`src/rtl/pipe_register_if.sv`:
```
// pipe_register_if: valid/ready handshake bundle for pipe_register
interface pipe_register_if #(parameter int DATA_WIDTH = 8, parameter int DEPTH = 3);
  localparam int CW = $clog2(DEPTH + 1);
  logic                  flush;
  logic                  in_valid;
  logic                  in_ready;
  logic [DATA_WIDTH-1:0] in_data;
  logic                  out_valid;
  logic                  out_ready;
  logic [DATA_WIDTH-1:0] out_data;
  logic [CW-1:0]         count;
  modport master (output flush, in_valid, in_data, out_ready, input in_ready, out_valid, out_data, count);
  modport slave  (input flush, in_valid, in_data, out_ready, output in_ready, out_valid, out_data, count);
endinterface

```
`src/rtl/pipe_register.sv`:
```
// pipe_register: DEPTH-stage elastic valid/ready pipeline with flush and registered occupancy count
module pipe_register #(
  parameter int DATA_WIDTH = 8,
  parameter int DEPTH      = 3
) (
  input logic             clk,
  input logic             rst_,
  pipe_register_if.slave  bus
);
  localparam int CW = $clog2(DEPTH + 1);
  logic [DEPTH-1:0]      r_v;
  logic [DATA_WIDTH-1:0] r_d [DEPTH];
  logic [CW-1:0]         r_count;
  logic [DEPTH:0]        w_free;
  logic [DEPTH-1:0]      w_off;
  logic [DATA_WIDTH-1:0] w_src [DEPTH];
  logic [DEPTH-1:0]      w_load;
  logic [DEPTH-1:0]      w_v_nxt;
  logic [CW-1:0]         w_cnt;
  // a stage is free if empty or its occupant can move on this cycle
  always_comb begin
    w_free[DEPTH] = bus.out_ready;
    for (int i = DEPTH - 1; i >= 0; i--) w_free[i] = !r_v[i] || w_free[i+1];
    w_off[0] = bus.in_valid;
    w_src[0] = bus.in_data;
    for (int i = 1; i < DEPTH; i++) begin
      w_off[i] = r_v[i-1];
      w_src[i] = r_d[i-1];
    end
    w_cnt = '0;
    for (int i = 0; i < DEPTH; i++) begin
      w_load[i]  = !bus.flush && w_free[i] && w_off[i];
      w_v_nxt[i] = !bus.flush && (w_load[i] || (r_v[i] && !w_free[i]));
      w_cnt      = w_cnt + CW'(w_v_nxt[i]);
    end
  end
  always_ff @(posedge clk or negedge rst_) begin
    if (!rst_) begin
      r_v     <= '0;
      r_count <= '0;
      for (int i = 0; i < DEPTH; i++) r_d[i] <= '0;
    end else begin
      r_v     <= w_v_nxt;
      r_count <= w_cnt;
      for (int i = 0; i < DEPTH; i++) if (w_load[i]) r_d[i] <= w_src[i];
    end
  end
  assign bus.in_ready  = w_free[0] && !bus.flush;
  assign bus.out_valid = r_v[DEPTH-1];
  assign bus.out_data  = r_d[DEPTH-1];
  assign bus.count     = r_count;
endmodule

```
`src/flat_wrapper.sv`:
```
// flat-port wrapper written by rule: the top's interface ports become plain ports
module pipe_register_flat 
#(
  parameter int DATA_WIDTH = 8,
  parameter int DEPTH      = 3
)
  (clk, rst_, bus_flush, bus_in_valid, bus_in_data, bus_out_ready, bus_in_ready, bus_out_valid, bus_out_data, bus_count);
  pipe_register_if #(.DATA_WIDTH(DATA_WIDTH), .DEPTH(DEPTH)) bus_i ();
  input logic clk;
  input logic rst_;
  input wire logic [$bits(bus_i.flush)-1:0] bus_flush;
  input wire logic [$bits(bus_i.in_valid)-1:0] bus_in_valid;
  input wire logic [$bits(bus_i.in_data)-1:0] bus_in_data;
  input wire logic [$bits(bus_i.out_ready)-1:0] bus_out_ready;
  output wire logic [$bits(bus_i.in_ready)-1:0] bus_in_ready;
  output wire logic [$bits(bus_i.out_valid)-1:0] bus_out_valid;
  output wire logic [$bits(bus_i.out_data)-1:0] bus_out_data;
  output wire logic [$bits(bus_i.count)-1:0] bus_count;
  assign bus_i.flush = bus_flush;
  assign bus_i.in_valid = bus_in_valid;
  assign bus_i.in_data = bus_in_data;
  assign bus_i.out_ready = bus_out_ready;
  assign bus_in_ready = bus_i.in_ready;
  assign bus_out_valid = bus_i.out_valid;
  assign bus_out_data = bus_i.out_data;
  assign bus_count = bus_i.count;
  pipe_register #(.DATA_WIDTH(DATA_WIDTH), .DEPTH(DEPTH)) u_core (.clk(clk), .rst_(rst_), .bus(bus_i));
endmodule
```
`config.mk`:
```
export PLATFORM = ihp-sg13g2
export DESIGN_NAME = pipe_register_flat
export DESIGN_NICKNAME = d
export VERILOG_FILES = /design/src/rtl/pipe_register_if.sv /design/src/rtl/pipe_register.sv /design/src/flat_wrapper.sv
export SDC_FILE = /design/constraint.sdc
export NUM_CORES = 1
export LEC_CHECK = 0
export BUFFER_PORTS_ARGS = -buffer_cell sg13g2_buf_2
export CORE_UTILIZATION = 44
export DETAILED_ROUTE_END_ITERATION = 16
export GPL_ROUTABILITY_DRIVEN = 0
export PLACE_DENSITY_LB_ADDON = 0.2
export SYNTH_ARGS = -nofsm -noshare
export SYNTH_HDL_FRONTEND = slang
export SYNTH_SLANG_ARGS = --single-unit
```
`constraint.sdc`:
```
create_clock -name clk -period 0.9 [get_ports clk]
set_clock_uncertainty 0.1 [all_clocks]
set_input_delay 0.135 -clock clk [delete_from_list [all_inputs] [get_ports clk]]
set_output_delay 0.135 -clock clk [all_outputs]
set_load 0.01 [all_outputs]
```
Word-level counts from Yosys, hierarchy flattened
Index checks and enable logic that the tools add are counted.
Widths: inputs -> output; s select.
{"block": "classes", "addsub": 2, "mul": 0, "div_mod_pow": 0, "order_cmp": 0, "n_eq_ne": 0, "shifts": 0, "muxes": 0, "bitwise_logic": 0, "reduce_logical": 25}
{"operator": "$logic_and 1x1->1", "n": 12}
{"operator": "$logic_not 1->1", "n": 7}
{"operator": "$logic_or 1x1->1", "n": 6}
{"operator": "$add 1x1->2", "n": 1}
{"operator": "$add 2x1->2", "n": 1}
{"block": "totals", "regBits": 29, "latchBits": 0, "ram_bits": 0, "mem_bits_ro": 0, "in_bits": 13, "output_inout_bits": 12, "elab_cells": 32, "mem_count": 0}

Logic depth before layout (Yosys ltp)
Gate-level depths: netlist (run 1).
{"block": "depth", "depth_word": 10, "ltp_mapped": 5, "ltp_nobuf": 4}

Worst setup path after synthesis (run 1)
OpenSTA, ideal clock, no wires.
{"block": "synth_path", "kind": "reg2reg", "start": "register u_core.r_v[2]", "end": "register u_core.r_d[10] (netlist name)", "setup_time_ns": 0.122, "arrival_time_ns": 0.768, "required_ns": 0.678, "setup_slack_ns": -0.090, "stages_incl_launch_ff": 6, "n_path_buf": 1, "period_less_slack_ns": 0.990, "path_cell_list": "dfrbpq_1 > nor2b_2 > and2_2 > nand2b_1 > buf_8 > mux2_1"}
{"block": "synth_via", "elab_chain_cells": 5}
{"element": "from (decl)", "line": "pipe_register.sv:11", "source": "logic [DEPTH-1:0] r_v;"}
{"element": "from (signal assigned)", "line": "pipe_register.sv:43", "source": "r_v <= w_v_nxt;"}
{"element": "$logic_not 1->1", "line": "pipe_register.sv:23", "source": "for (int i = DEPTH - 1; i >= 0; i--) w_free[i] = !r_v[i] || w_free[i+1];"}
{"element": "$logic_or 1x1->1 (2 in series)", "line": "pipe_register.sv:23"}
{"element": "$logic_and 1x1->1 (2 in series)", "line": "pipe_register.sv:32", "source": "w_load[i] = !bus.flush && w_free[i] && w_off[i];"}
{"element": "to (decl)", "line": "pipe_register.sv:12", "source": "logic [DATA_WIDTH-1:0] r_d [DEPTH];"}
Every way passes these cells.
A chain may end at the register's enable or synchronous reset.

Worst setup path in the final report (run 1)
{"block": "layout_path", "start": "register u_core.r_v[2]", "end": "output bus_in_ready"}
{"block": "layout_via", "elab_chain_cells": 5}
{"element": "$logic_not 1->1", "line": "pipe_register.sv:23"}
{"element": "$logic_or 1x1->1 (3 in series)", "line": "pipe_register.sv:23"}
{"element": "$logic_and 1x1->1", "line": "pipe_register.sv:48", "source": "assign bus.in_ready = w_free[0] && !bus.flush;"}
{"element": "to (decl)", "line": "flat_wrapper.sv:15", "source": "output wire logic [$bits(bus_i.in_ready)-1:0] bus_in_ready;"}
Every way passes these cells.

==> run summary, run 1 <==
Status = complete, but fails checks
Failing checks = negative setup slack
Die ar. = 11200 µm²
R2r endpoint = u_core.r_d[9]
Syn nets = 103
Final Max Tran Viols = 0
R2R cell count = 6
Critical path cell sequence = nor2b_2 > nand3_1 > buf_2 > nor2b_1 > buf_2
Design area = 2790 µm²
Worst path bufs/invs = 2
Starting Density = 46.1%
Routed vias = 762
Cell area power density = 1220 nW/µm²
Worst-margin pin slew = 0.238 ns
Max FO, Critical Path = 2
RSZ-0062 raised after global routing = yes
Root Buffer = buf_4
Peak supply drop = 4410 µV
Fmax = 0.932 GHz
CTS tree = done
Routed len/inst = 23.0 µm
Vias in the first global route = 863
Core ar. = 4800 µm²
Rel. slew slack = 90.5%
DRC = 0
Skew-Pair Late Insertion Delay = 0.21 ns
CTS Buf Count = 9
Drt first pass iters = 4
Multi-input logic area = 662 µm²
RR Startpoint = u_core.r_v[2]
WP data required = 0.66 ns
Seq/Total Area, Yosys = 64.2%
Horiz. Die Dim = 106 µm
GRT Residual Overflow = 0
Vias per cell = 5.29
P_leak = 146 nW
# fillers = 252
# setup viols final = 28
Commonest non-fill, non-tap cells in the layout = 32 x buf_2, 28 x dfrbpq_1, 24 x mux2_1
IO Count = 25
Area after DPL = 2510 µm²
Delay-heaviest family, CP = simple AND/OR/NAND/NOR gates
Hold Path Sink = u_core.r_d[23]
Startpoint class of the critical path = flop
CTS H-tree depth = 3
Global-route wire length before repair = 5270 µm
# diodes = 0
Die height = 106 µm
Hold WC Path Type = primary input to flop
Path type of the worst setup path = flop to output pin
Slowest-stage cell, CP = dfrbpq_2
Initial drt markers = 14
Clock Sinks = 29
Share of cells above drive strength 1 = 34.0%
Cell variety after synth = 20
Layout Utilization = 58.0%
Mean Syn Cell Area = 24.6 µm²
CP endpoint kind = output pin
Crit path DAT = 0.84 ns
Layout area overhead = 25.8%
Antenna viol nets, final = 0
Warnings, synthesis = 1
CTS Buffer Depth = 2
Final hold violations = 0
Register bit total from synthesis = 29
Worst Hold Launch = bus_in_data[7]
Max-fanout violation count = 0
Share of the synthesized area in the top cell type = 64.2%
Most frequent CP cell = buf_2
Fin crit share = 119%
Post-synth design cell area = 2210 µm²
FF+latch area = 1420 µm²
Clock slew at reported path FFs = 0.04 ns
Largest net degree at the start of global routing = 9
Post-detail-place hpwl = 2430 µm
Slowest Stage Delay on Critical Path = 0.18 ns
Antenna violations before repair = 0
FF-to-FF setup slack = -0.14 ns
Min cycle time layout = 1.07 ns
Synth area leader = dfrbpq_1
GRT Util Overall = 4.63%
Cells after Synth = 90
Synth area leaders = dfrbpq_1 64%, mux2_1 20%, buf_1 2.6%, buf_8 2.1%, nor2_1 1.6%
Setup ws final = -0.173 ns
PortBufs = 24
Site Rows = 18
Final nets = 152
Hold depth = 2
Most common cell after layout, fill and taps aside = buf_2
Max Cap Viol = 0
Tap cell count = 0
Total wire length = 3320 µm
==> Yosys cell counts (all sizes together) <==
master,n
nor2b,4
nand2b,2
nand3b,1
dfrbpq,29
nand3,1
nor2,5
mux2,24
and2,2
or2,1
or4,1
o21ai,1
inv,2
a221oi,1
a21oi,3
buf,12
and3,1
==> metrics by stage <==
stage	setup slack [ns]	cells	hold slack [ns]	setup TNS (ns)	power, mW
CTS	-0.169	141	0.00971	-2.90	3.43
finish	-0.173	144	0.0162	-2.98	3.40
global route	-0.256	144	0.00134	-4.79	3.55
floorplan	-0.0712	90	0.132	-1.06	2.51
global placement	-0.0546	120	0.193	-0.929	2.67
detailed placement	-0.0765	120	0.194	-1.29	2.68
==> layout make-up <==
class                      instances  share of cell area [%]
sequential                        29                    51.1
multi-input combinational         47                    23.8
clock inverter                     3                   0.586
clock buffer                      13                    5.73
timing repair buffer              50                    18.4
inverter                           2                   0.391
==> worst reg2reg max path: cells and delay by family, from the launching register on <==
| family | cells | stage delay [ns] |
|---|---|---|
| buffers and inverters | 2 | 0.18 |
| DFF | 1 | 0.18 |
| muxes | 1 | 0.16 |
| and+or+nand+nor | 3 | 0.29 |
==> registers in the layout, summed over array words and instances (netlist names) <==
signal and flops:
u_core.bus.count 2, u_core.bus.out_data 8, u_core.r_d 16, u_core.r_v 3
==> worst max path at each step <==
stage	slack [ns]	endpoint	depth (start not counted)	from
final	-0.17	bus_in_ready	5	u_core.r_v[2]
after global placement	-0.05	u_core.r_d[11]	5	u_core.r_v[2]
after detailed placement	-0.08	u_core.r_d[18]	5	u_core.r_v[2]
after CTS	-0.17	bus_in_ready	5	u_core.r_v[2]
after floorplan	-0.07	u_core.r_d[10]	5	u_core.r_v[2]
after global routing	-0.26	bus_in_ready	5	u_core.r_v[2]
==> power by group <==
part / internal [mW] / switching, mW
registers: 2.14 / 0.0935
logic: 0.276 / 0.153
clock network: 0.425 / 0.315
==> logic make-up (layout without fill, tap and decap cells) <==
kind of cell | count (synthesis) | in the layout | synth area share, %
flip-flops | 29 | 29 | 64.2
multiplexers | 24 | 24 | 19.7
AND/OR/NAND/NOR | 18 | 18 | 7.79
buffers and inverters | 14 | 68 | 6.07
AO/OA/AOI/OAI | 5 | 5 | 2.30
==> routing by layer <==
metal,global-route usage [%],vias to the layer above,wire (µm)
Metal5,0,-,0
Metal4,0,0,45
Metal3,7.52,7,1430
Metal2,11.5,327,1840
Metal1,-,428,-
==> what timing repair did <==
| action | 4_1_cts | 5_1_grt |
|---|---|---|
| setup buffers | 5 | 17 |
| endpoints found under the setup margin | 28 | 30 |
| endpoints found under the hold margin | 1 | 2 |
| resized for setup | 4 | 1 |
| hold buffers | 1 | 2 |
| pin swaps | 0 | 1 |
(Power assumes the default switching activity.)
==> inputs of run 2 (changes only) <==
--- a/config.mk
+++ b/config.mk
@@ -7,9 +7,11 @@
 export LEC_CHECK = 0
 export BUFFER_PORTS_ARGS = -buffer_cell sg13g2_buf_2
 export CORE_UTILIZATION = 44
+export CTS_CLUSTER_DIAMETER = 50
 export DETAILED_ROUTE_END_ITERATION = 16
 export GPL_ROUTABILITY_DRIVEN = 0
 export PLACE_DENSITY_LB_ADDON = 0.2
 export SYNTH_ARGS = -nofsm -noshare
 export SYNTH_HDL_FRONTEND = slang
 export SYNTH_SLANG_ARGS = --single-unit
+export TNS_END_PERCENT = 30
==> run summary, run 2 (same netlist as run 1, synthesis figures left out) <==
Status = complete, but fails checks
Failing checks = negative setup slack
Routed len/inst = 22.6 µm (-1.9%)
Max Cap Viol = 0 (unchanged)
Slowest-stage cell, CP = dfrbpq_2
Delay-heaviest family, CP = simple AND/OR/NAND/NOR gates
Commonest non-fill, non-tap cells in the layout = 31 x buf_2, 28 x dfrbpq_1, 24 x mux2_1
Worst-margin pin slew = 0.235 ns (-0.00298 ns)
Comb pwr share = 12.6% (about the same)
Post-layout power = 3.40 mW (about the same)
Largest net degree at the start of global routing = 9 (unchanged)
Die ar. = 11200 µm² (unchanged)
P_leak = 145 nW (-0.36%)
Horiz. Die Dim = 106 µm (unchanged)
PortBufs = 24 (unchanged)
Critical path cell sequence = nor2b_2 > nand3_1 > buf_2 > nor2b_1 > buf_2
GRT Residual Overflow = 0 (unchanged)
Final nets = 155 (+2.0%)
Max-fanout violation count = 0 (unchanged)
Final std cells w/o fill = 147 (+2.1%)
Seq pwr share = 65.6% (about the same)
GRT Util Overall = 4.63% (unchanged)
DRC = 0 (unchanged)
Number of placed instances, taps included = 120 (unchanged)
Most common cell after layout, fill and taps aside = buf_2
Core ar. = 4800 µm² (unchanged)
# setup viols final = 29 (+3.6%)
Root Buffer = buf_4
RR Startpoint = u_core.r_v[2]
Site Rows = 18 (unchanged)
Area after DPL = 2510 µm² (unchanged)
Initial drt markers = 13 (-1)
Largest Register = u_core.r_d
Fin crit share = 119% (-0.30 points)
Die height = 106 µm (unchanged)
Global-route wire length before repair = 5270 µm (unchanged)
CTS tree = done
IO Count = 25 (unchanged)
Sum of negative setup slack = -3.07 ns (-0.0871 ns)
Skew-Pair Late Insertion Delay = 0.21 ns (about the same)
Final hold violations = 0 (unchanged)
Startpoint class of the critical path = flop
Drt first pass iters = 4 (unchanged)
RSZ-0062 raised after global routing = yes
Cell area power density = 1210 nW/µm² (-0.69%)
CTS H-tree depth = 3 (unchanged)
Starting Density = 46.1% (unchanged)
Cell-internal power = 2.84 mW (about the same)
WP data required = 0.66 ns (about the same)
Most frequent CP cell = buf_2
Post-detail-place hpwl = 2430 µm (unchanged)
Worst Hold Launch = bus_in_data[7]
R2r endpoint = u_core.r_d[9]
Crit path DAT = 0.84 ns (about the same)
CTS Buf Count = 9 (unchanged)
NetSw = 0.562 mW (about the same)
Final Max Tran Viols = 0 (unchanged)
Rel. slew slack = 90.6% (+0.12 points)
Total wire length = 3320 µm (+0.18%)
Layout area overhead = 26.7%
Min cycle time layout = 1.07 ns (-0.00271 ns)
Clock slew at reported path FFs = 0.04 ns (about the same)
Power share of the clock group = 21.8% (about the same)
R2R cell count = 6 (unchanged)
Share of cells above drive strength 1 = 32.7% (-1.4 points)
Fmax = 0.934 GHz (+0.25%)
Setup ws final = -0.170 ns (+0.00271 ns)
Max FO, Critical Path = 2 (unchanged)
Antenna violations before repair = 0 (unchanged)
Hold depth = 2 (unchanged)
Worst path bufs/invs = 2 (unchanged)
Antenna viol nets, final = 0 (unchanged)
Path type of the worst setup path = flop to output pin
Slowest Stage Delay on Critical Path = 0.18 ns (about the same)
# diodes = 0 (unchanged)
Vias per cell = 5.21 (-1.5%)
Peak supply drop = 4420 µV (+0.16%)
CP endpoint kind = output pin
Hold Path Sink = u_core.r_d[23]
Routed vias = 766 (+0.52%)
Tap cell count = 0 (unchanged)
Design area = 2810 µm² (+0.72%)
Switching part of the total = 16.5% (about the same)
FF-to-FF setup slack = -0.14 ns (about the same)
Hold WC Path Type = primary input to flop
Setup WS pre-CTS = -0.0765 ns (unchanged)
Vias in the first global route = 863 (unchanged)
CTS Buffer Depth = 2 (unchanged)
Largest register FFs = 16 (unchanged)
Clock Sinks = 29 (unchanged)
run 2: cell count changes in the layout (fill, tap and decap cells not counted), sizes merged:
| cell | before | now |
|---|---|---|
| buf | 60 | 63 |
run 2: cell type report:
cell class	count	area (µm²)
Clock buffer	13	160
Clock inverter	3	16.3
Fill cell	249	2000
Inverter	2	10.9
Multi-Input combinational cell	47	662
Sequential cell	29	1420
Timing Repair Buffer	53	533
run 2: layer usage:
layer,global-route usage [%],up-vias,routed length [µm]
Metal4,0,0,47
Metal5,0,-,0
Metal2,11.5,325,1850
Metal3,7.52,7,1430
Metal1,-,434,-
run 2: power by group through the flow:
| stage | clock network [mW] | registers (mW) | logic (mW) |
|---|---|---|---|
| 6_report | 0.741 | 2.23 | 0.429 |
| 5_1_grt | 0.825 | 2.26 | 0.468 |
| 4_1_cts | 0.760 | 2.24 | 0.435 |
| 3_5_place_dp | 0 | 2.25 | 0.424 |
| 3_3_place_gp | 0 | 2.25 | 0.420 |
| 2_1_floorplan | 0 | 2.22 | 0.293 |
run 2: how the worst max path moves through the flow:
stage                   from        endpoint  slack (ns)  cells after the start
2_1_floorplan  u_core.r_v[2]  u_core.r_d[10]       -0.07                      5
3_3_place_gp   u_core.r_v[2]  u_core.r_d[11]       -0.05                      5
3_5_place_dp   u_core.r_v[2]  u_core.r_d[18]       -0.08                      5
4_1_cts        u_core.r_v[2]    bus_in_ready       -0.17                      5
5_1_grt        u_core.r_v[2]    bus_in_ready       -0.25                      5
6_report       u_core.r_v[2]    bus_in_ready       -0.17                      5
run 2: worst register-to-register path: cells and delay by family, from the launching register on:
kind	cells	stage delay [ns]
DFF	1	0.18
muxes	1	0.16
and+or+nand+nor	3	0.29
buffers and inverters	2	0.18
run 2: repair_timing:
action                                  in CTS  in global routing
hold endpoints to repair                     1                  2
pin swaps                                    0                  1
gates cloned                                 0                  0
setup buffers                                5                  5
hold buffers                                 1                  2
gates resized for setup                      4                  0
endpoints found under the setup margin      28                 30
run 2: per-stage QoR:
step	util (%)	hold slack [ns]
after CTS	57.1	0.00971
after global placement	52.3	0.193
final	58.4	0.0161
after global routing	58.4	0.00134
after detailed placement	52.3	0.194
after floorplan	-	0.132
